--- config.mk ---
export PLATFORM = ihp-sg13g2
export DESIGN_NAME = servo_pwm_decoder
export DESIGN_NICKNAME = d
export VERILOG_FILES = /design/src/rtl/servo_pwm_decoder.sv
export SDC_FILE = /design/constraint.sdc
export NUM_CORES = 1
export LEC_CHECK = 0
export BUFFER_PORTS_ARGS = -buffer_cell sg13g2_buf_4
export CAP_MARGIN = 40
export CORE_UTILIZATION = 60
export DETAILED_ROUTE_END_ITERATION = 6
export PLACE_DENSITY_LB_ADDON = 0.1
export SYNTH_ARGS = -nofsm -noshare
export SYNTH_HDL_FRONTEND = slang
export SYNTH_SLANG_ARGS = --single-unit
export TNS_END_PERCENT = 30
--- constraint.sdc ---
create_clock -name Pixelclock -period 2 [get_ports Pixelclock]
set_input_delay 0.4 -clock Pixelclock [delete_from_list [all_inputs] [get_ports Pixelclock]]
set_output_delay 0.4 -clock Pixelclock [all_outputs]
set_load 0.05 [all_outputs]
--- src/rtl/servo_pwm_decoder.sv ---
`default_nettype none
// +----------------------------------------------------------------------------+
// | servo_pwm_decoder - measures servo pulse high time and maps it to a code   |
// | Build macro PWM_DEC_FILTER_EN: update only on two matching consecutive codes |
// | Revision: 1.0                                                              |
// +----------------------------------------------------------------------------+
module servo_pwm_decoder #(
  parameter int TICK_DIV       = 6250,
  parameter int TIMEOUT_TICKS  = 162,
  parameter int MAX_HIGH_TICKS = 16
) (
  input  logic       Pixelclock,
  input  logic       reset,
  input  logic       Servo_PWM,
  output logic [7:0] character,
  output logic [4:0] width,
  output logic       valid,
  output logic       err,
  output logic       lost
);

  localparam int c_SW   = (TICK_DIV > 1) ? $clog2(TICK_DIV) : 1;
  localparam int c_TMAX = (TIMEOUT_TICKS > MAX_HIGH_TICKS + 1) ? TIMEOUT_TICKS : MAX_HIGH_TICKS + 1;
  localparam int c_TW   = $clog2(c_TMAX + 1);

  localparam logic [c_SW-1:0] c_SUB_LAST = c_SW'(TICK_DIV - 1);
  localparam logic [c_SW-1:0] c_SUB_HALF = c_SW'(TICK_DIV / 2);
  localparam logic [c_TW-1:0] c_TIMEOUT  = c_TW'(TIMEOUT_TICKS);
  localparam logic [c_TW-1:0] c_MAX_HIGH = c_TW'(MAX_HIGH_TICKS);

  localparam logic [1:0] c_S_WAIT_LOW = 2'd0;
  localparam logic [1:0] c_S_LOW      = 2'd1;
  localparam logic [1:0] c_S_HIGH     = 2'd2;
  localparam logic [1:0] c_S_OVER     = 2'd3;

  logic             r_sync1;
  logic             r_sync2;
  logic             r_prev;
  logic [1:0]       r_arm;
  logic [1:0]       r_state;
  logic [1:0]       w_state_nx;
  logic [c_SW-1:0]  r_sub;
  logic [c_TW-1:0]  r_ticks;
  logic             r_lost;
  logic             r_evt_done;
  logic             r_evt_ovl;
  logic [4:0]       r_evt_width;
  logic [7:0]       r_char;
  logic [4:0]       r_width;
  logic             r_valid;
  logic             r_err;

  logic             w_rise;
  logic             w_fall;
  logic             w_sub_wrap;
  logic [c_SW-1:0]  w_sub_nx;
  logic [c_TW-1:0]  w_ticks_nx;
  logic             w_round;
  logic [31:0]      w_meas_full;
  logic [4:0]       w_meas;
  logic             w_ovl;
  logic             w_cnt_clr;
  logic             w_cnt_inc;
  logic             w_done;
  logic             w_ovl_evt;
  logic             w_lost_set;
  logic             w_lost_clr;
  logic [7:0]       w_code;
  logic             w_code_ok;

  // r_arm keeps WAIT_LOW from trusting the synchronizer until reset zeros have flushed out
  always_ff @(posedge Pixelclock or posedge reset) begin
    if (reset) begin
      r_sync1 <= 1'b0;
      r_sync2 <= 1'b0;
      r_prev  <= 1'b0;
      r_arm   <= 2'd0;
    end else begin
      r_sync1 <= Servo_PWM;
      r_sync2 <= r_sync1;
      r_prev  <= r_sync2;
      if (r_arm != 2'd3) r_arm <= r_arm + 2'd1;
    end
  end

  assign w_rise = r_sync2 & ~r_prev;
  assign w_fall = ~r_sync2 & r_prev;

  assign w_sub_wrap = (r_sub == c_SUB_LAST);
  assign w_sub_nx   = w_sub_wrap ? '0 : r_sub + 1'b1;
  assign w_ticks_nx = w_sub_wrap ? r_ticks + 1'b1 : r_ticks;

  // The falling-edge cycle still counts as high time, so round on the post-increment value
  assign w_round     = (w_sub_nx >= c_SUB_HALF);
  assign w_meas_full = 32'(w_ticks_nx) + 32'(w_round);
  assign w_meas      = (w_meas_full > 32'd31) ? 5'd31 : w_meas_full[4:0];
  assign w_ovl       = (r_ticks > c_MAX_HIGH);

  always_ff @(posedge Pixelclock or posedge reset) begin
    if (reset) r_state <= c_S_WAIT_LOW;
    else       r_state <= w_state_nx;
  end

  always_comb begin
    w_state_nx = r_state;
    case (r_state)
      c_S_WAIT_LOW: if (r_arm == 2'd3 && !r_sync2) w_state_nx = c_S_LOW;
      c_S_LOW:      if (w_rise) w_state_nx = c_S_HIGH;
      c_S_HIGH: begin
        if (w_ovl)       w_state_nx = c_S_OVER;
        else if (w_fall) w_state_nx = c_S_LOW;
      end
      c_S_OVER:     if (w_fall) w_state_nx = c_S_LOW;
      default:      w_state_nx = c_S_WAIT_LOW;
    endcase
  end

  always_comb begin
    w_cnt_clr  = 1'b0;
    w_cnt_inc  = 1'b0;
    w_done     = 1'b0;
    w_ovl_evt  = 1'b0;
    w_lost_set = 1'b0;
    w_lost_clr = 1'b0;
    case (r_state)
      c_S_WAIT_LOW: w_cnt_clr = 1'b1;
      c_S_LOW: begin
        if (w_rise) begin
          w_cnt_clr  = 1'b1;
          w_lost_clr = 1'b1;
        end else if (r_ticks == c_TIMEOUT) begin
          w_lost_set = 1'b1;
        end else begin
          w_cnt_inc = 1'b1;
        end
      end
      c_S_HIGH: begin
        if (w_ovl) begin
          w_ovl_evt = 1'b1;
        end else if (w_fall) begin
          w_done    = 1'b1;
          w_cnt_clr = 1'b1;
        end else begin
          w_cnt_inc = 1'b1;
        end
      end
      c_S_OVER: if (w_fall) w_cnt_clr = 1'b1;
      default:  w_cnt_clr = 1'b1;
    endcase
  end

  always_ff @(posedge Pixelclock or posedge reset) begin
    if (reset) begin
      r_sub   <= '0;
      r_ticks <= '0;
    end else if (w_cnt_clr) begin
      r_sub   <= '0;
      r_ticks <= '0;
    end else if (w_cnt_inc) begin
      r_sub   <= w_sub_nx;
      r_ticks <= w_ticks_nx;
    end
  end

  always_ff @(posedge Pixelclock or posedge reset) begin
    if (reset)           r_lost <= 1'b0;
    else if (w_lost_clr) r_lost <= 1'b0;
    else if (w_lost_set) r_lost <= 1'b1;
  end

  always_ff @(posedge Pixelclock or posedge reset) begin
    if (reset) begin
      r_evt_done  <= 1'b0;
      r_evt_ovl   <= 1'b0;
      r_evt_width <= 5'd0;
    end else begin
      r_evt_done <= w_done;
      r_evt_ovl  <= w_ovl_evt;
      if (w_done)         r_evt_width <= w_meas;
      else if (w_ovl_evt) r_evt_width <= 5'd31;
    end
  end

  always_comb begin
    w_code    = 8'h00;
    w_code_ok = 1'b0;
    case (r_evt_width)
      5'd5: begin w_code = 8'h2B; w_code_ok = 1'b1; end
      5'd6: begin w_code = 8'h15; w_code_ok = 1'b1; end
      5'd7: begin w_code = 8'h33; w_code_ok = 1'b1; end
      5'd9: begin w_code = 8'h22; w_code_ok = 1'b1; end
      default: ;
    endcase
  end

`ifdef PWM_DEC_FILTER_EN
  logic [7:0] r_cand;
  logic       r_cand_vld;

  always_ff @(posedge Pixelclock or posedge reset) begin
    if (reset) begin
      r_char     <= 8'h00;
      r_width    <= 5'd0;
      r_valid    <= 1'b0;
      r_err      <= 1'b0;
      r_cand     <= 8'h00;
      r_cand_vld <= 1'b0;
    end else begin
      r_valid <= 1'b0;
      r_err   <= 1'b0;
      if (r_evt_done || r_evt_ovl) r_width <= r_evt_width;
      if (r_evt_ovl || (r_evt_done && !w_code_ok)) r_err <= 1'b1;
      if (r_evt_ovl || (r_evt_done && !w_code_ok) || r_lost) begin
        r_cand_vld <= 1'b0;
      end else if (r_evt_done) begin
        if (r_cand_vld && (r_cand == w_code)) begin
          r_char  <= w_code;
          r_valid <= 1'b1;
        end
        r_cand     <= w_code;
        r_cand_vld <= 1'b1;
      end
    end
  end
`else
  always_ff @(posedge Pixelclock or posedge reset) begin
    if (reset) begin
      r_char  <= 8'h00;
      r_width <= 5'd0;
      r_valid <= 1'b0;
      r_err   <= 1'b0;
    end else begin
      r_valid <= 1'b0;
      r_err   <= 1'b0;
      if (r_evt_done || r_evt_ovl) r_width <= r_evt_width;
      if (r_evt_ovl || (r_evt_done && !w_code_ok)) r_err <= 1'b1;
      if (r_evt_done && w_code_ok) begin
        r_char  <= w_code;
        r_valid <= 1'b1;
      end
    end
  end
`endif

  assign character = r_char;
  assign width     = r_width;
  assign valid     = r_valid;
  assign err       = r_err;
  assign lost      = r_lost;

endmodule
`default_nettype wire
==> impl_metrics.yaml <==
global_route:
  grt_pass1_wl_microns: 11900
  grtUsageTotal_pct: 6.65
  metal4_usage_pct: 0
  grtUsagemetal2_pct: 17.3
  metal3_usage_pct: 10.2
  busiest_layer: "Metal2"
  grt_pass1_vias: 2083
  antenna_found_initial: 0
  gr-total-overflow: 0
  grt_max_degree: 9
routing:
  wl_microns: 7150
  wl_per_cell_microns: 22.3
  drc: 0
  via_count: 2109
  ant_nets: 0
  viasPerCell: 6.57
  firstDrtPassIters: 4
  drt_iter0_markers: 99
power_and_ir_drop:
  p_switching_mw: 0.573
  irDropWorstVdd_mv: 5.04
  comb_power_share_pct: 21.0
  p_leak_nw: 187
  clkPwrFrac_pct: 14.7
  seqPwrFrac_pct: 64.3
  p_total_mw: 2.44
  p_per_area_nw_per_um2: 475
  p_int_mw: 1.86
  p_sw_share_pct: 23.5
timing:
  hold_slack_ns: 0.202
  hold_violations: 0
  maxSlewHeadroom_pct: 84.3
  finalClockSkew_ns: 0.00667
  max_freq_ghz: 0.602
  period_share_pct: 83.1
  drv_fanout: 0
  drv_slew: 0
  rsz0062_at_grt: "no"
  timing.final.ws_setup_ns: 0.338
  setup_viol: 0
  tns_ns: 0
  min_period_ns: 1.66
  tightest_slew_ns: 0.394
place:
  placed_cells: 312
  port_buffers: 16
  dp_hpwl_microns: 5350
  routabilityCongestion: 0.467
  dp_slack_ns: 0.374
  placed_area_sq_um: 5000
cells_and_area:
  postLayoutCellArea_sq_um: 5130
  n_antenna_cell: 0
  nFillCells: 363
  finalNonFillerCells: 321
  final_nets: 326
  final_util_pct: 66.8
  drive_above_1_share_pct: 9.97
  syn_to_final_growth_pct: 8.11
die:
  nWellTaps: 0
  start_util_pct: 61.7
  core_sq_um: 7680
  chipHeight_microns: 124
  dieWidth_microns: 124
  rows: 23
  dieArea_sq_um: 15300
  ios: 19
clock_tree:
  cts_hold_buffers: 0
  clockBufferDepth: 2
  cts_resized: 0
  cts_sinks: 48
  cts_made_buffers: 9
  cts_tree: "done"
  htreeDepth: 3
  post-cts-setup-buffers: 0
  root_buffer: "buf_4"
  clock_latency_ns: 0.23
  clk_pin_slew_ns: 0.05
synthesis:
  ys_ff_latch: 48
  synthTopCellsByCount: "48 x dfrbpq_1, 30 x a21oi_1, 23 x o21ai_1"
  yosysSeqAreaShare_pct: 49.6
  yosysTopAreaCellShare_pct: 49.6
  synth_most_common_cell: "dfrbpq_1"
  synthCells: 287
  synth_area_per_cell_sq_um: 16.5
  synth_area_leaders: "dfrbpq_1 50%, a21oi_1 5.7%, o21ai_1 4.4%, mux2_1 4.2%, nand2_1 3.2%"
  yosys_most_used_dff: "dfrbpq_1"
  synthesis.area_sq_um: 4740
  synth.distinct_cells: 30
  synth_area_leader_cell: "dfrbpq_1"
  ys_warn_count: 1
critical_path:
  crit_path_start_kind: "register"
  r2r_setup_slack_ns: 0.34
  crit_arrival_ns: 1.78
  crit_path_end_kind: "register"
  reg2reg_from: "r_ticks[0]$_DFFE_PP0P_"
  startpoint: "r_ticks[0]$_DFFE_PP0P_"
  slowest_stage: "a22oi_1"
  crit_required_ns: 2.11
  cp_max_fo: 8
  critPathKind: "register to register"
  path_cells: "or3_1 -> or4_1 -> a22oi_1 -> buf_2 -> buf_1 -> mux2_1 -> a21o_1"
  cpPeakStageDelay_ns: 0.28
outcome:
  status: "finished, final reports clean"
worst_hold_path:
  min_from: "r_sync1$_DFF_PP0_"
  hp-class: "register to register"
flow_run:
  max_cap_violations: 0
cells by family (layout without fill, tap and decap cells):
group | after synthesis | after routing | synth area share (%)
simple gates | 122 | 122 | 25.4
buf+inv | 31 | 64 | 5.09
compound gates | 74 | 74 | 15.6
flops | 48 | 48 | 49.6
other cells | 1 | 2 | 0.153
mux | 11 | 11 | 4.21
layout make-up:
| type | instances | area [sq um] | area share (%) |
|---|---|---|---|
| Sequential cell | 48 | 2350 | 45.9 |
| Multi-Input combinational cell | 207 | 2140 | 41.8 |
| Timing Repair Buffer | 39 | 401 | 7.82 |
| Clock buffer | 9 | 131 | 2.55 |
| Inverter | 16 | 87.1 | 1.70 |
| Tie cell | 2 | 14.5 | 0.283 |
per-layer routing:
metal | wire length (microns) | vias up
Metal1 | - | 1131
Metal2 | 3900 | 952
Metal3 | 3160 | 26
Metal4 | 94 | 0
Metal5 | 0 | -
state kept, by name (all words and copies together) (netlist names), 2 cells and up:
register	count
r_state	2
r_ticks	8
r_evt_width	5
r_arm	2
r_sub	13
character	5
width	5
cell usage in the layout (no fill, tap or decap), drive strengths merged:
master  instances
mux2           11
or3            12
nor2b           7
or2             4
nand2          21
nand4           7
or4             4
nor4           12
dfrbpq         48
nor2           16
a21o           12
nand2b          9
inv            16
a21oi          31
a22oi           7
nand3b          1
a221oi          1
nor3           11
and2            6
o21ai          23
nand3          10
tielo           2
buf            48
and4            2
path summary, 6_finish.rpt:
check	endpoint	cells past startpoint
max	r_sub[10]$_DFFE_PP0P_	7
min	r_sync2$_DFF_PP0_	0
max reg2reg	r_sub[10]$_DFFE_PP0P_	7
min reg2reg	r_sync2$_DFF_PP0_	0
max in group asynchronous	r_ticks[7]$_DFFE_PP0P_	4
min in group asynchronous	character[2]$_DFFE_PP0P_	2
critical path, delay by kind of cell, from the launching register on:
kind	cells	cell delay (ns)
AND/OR/NAND/NOR	2	0.38
multiplexers	1	0.20
AO/OA/AOI/OAI	2	0.40
buffers and inverters	2	0.33
flip-flops	1	0.24
power groups by stage:
stage / sequential [mW] / clock, mW / combinational, mW
6_report: 1.57 / 0.357 / 0.512
4_1_cts: 1.57 / 0.373 / 0.516
3_3_place_gp: 1.58 / 0 / 0.508
3_5_place_dp: 1.59 / 0 / 0.512
5_1_grt: 1.58 / 0.404 / 0.557
2_1_floorplan: 1.67 / 0 / 0.272
No activity file was read; power rests on OpenSTA's default activity.
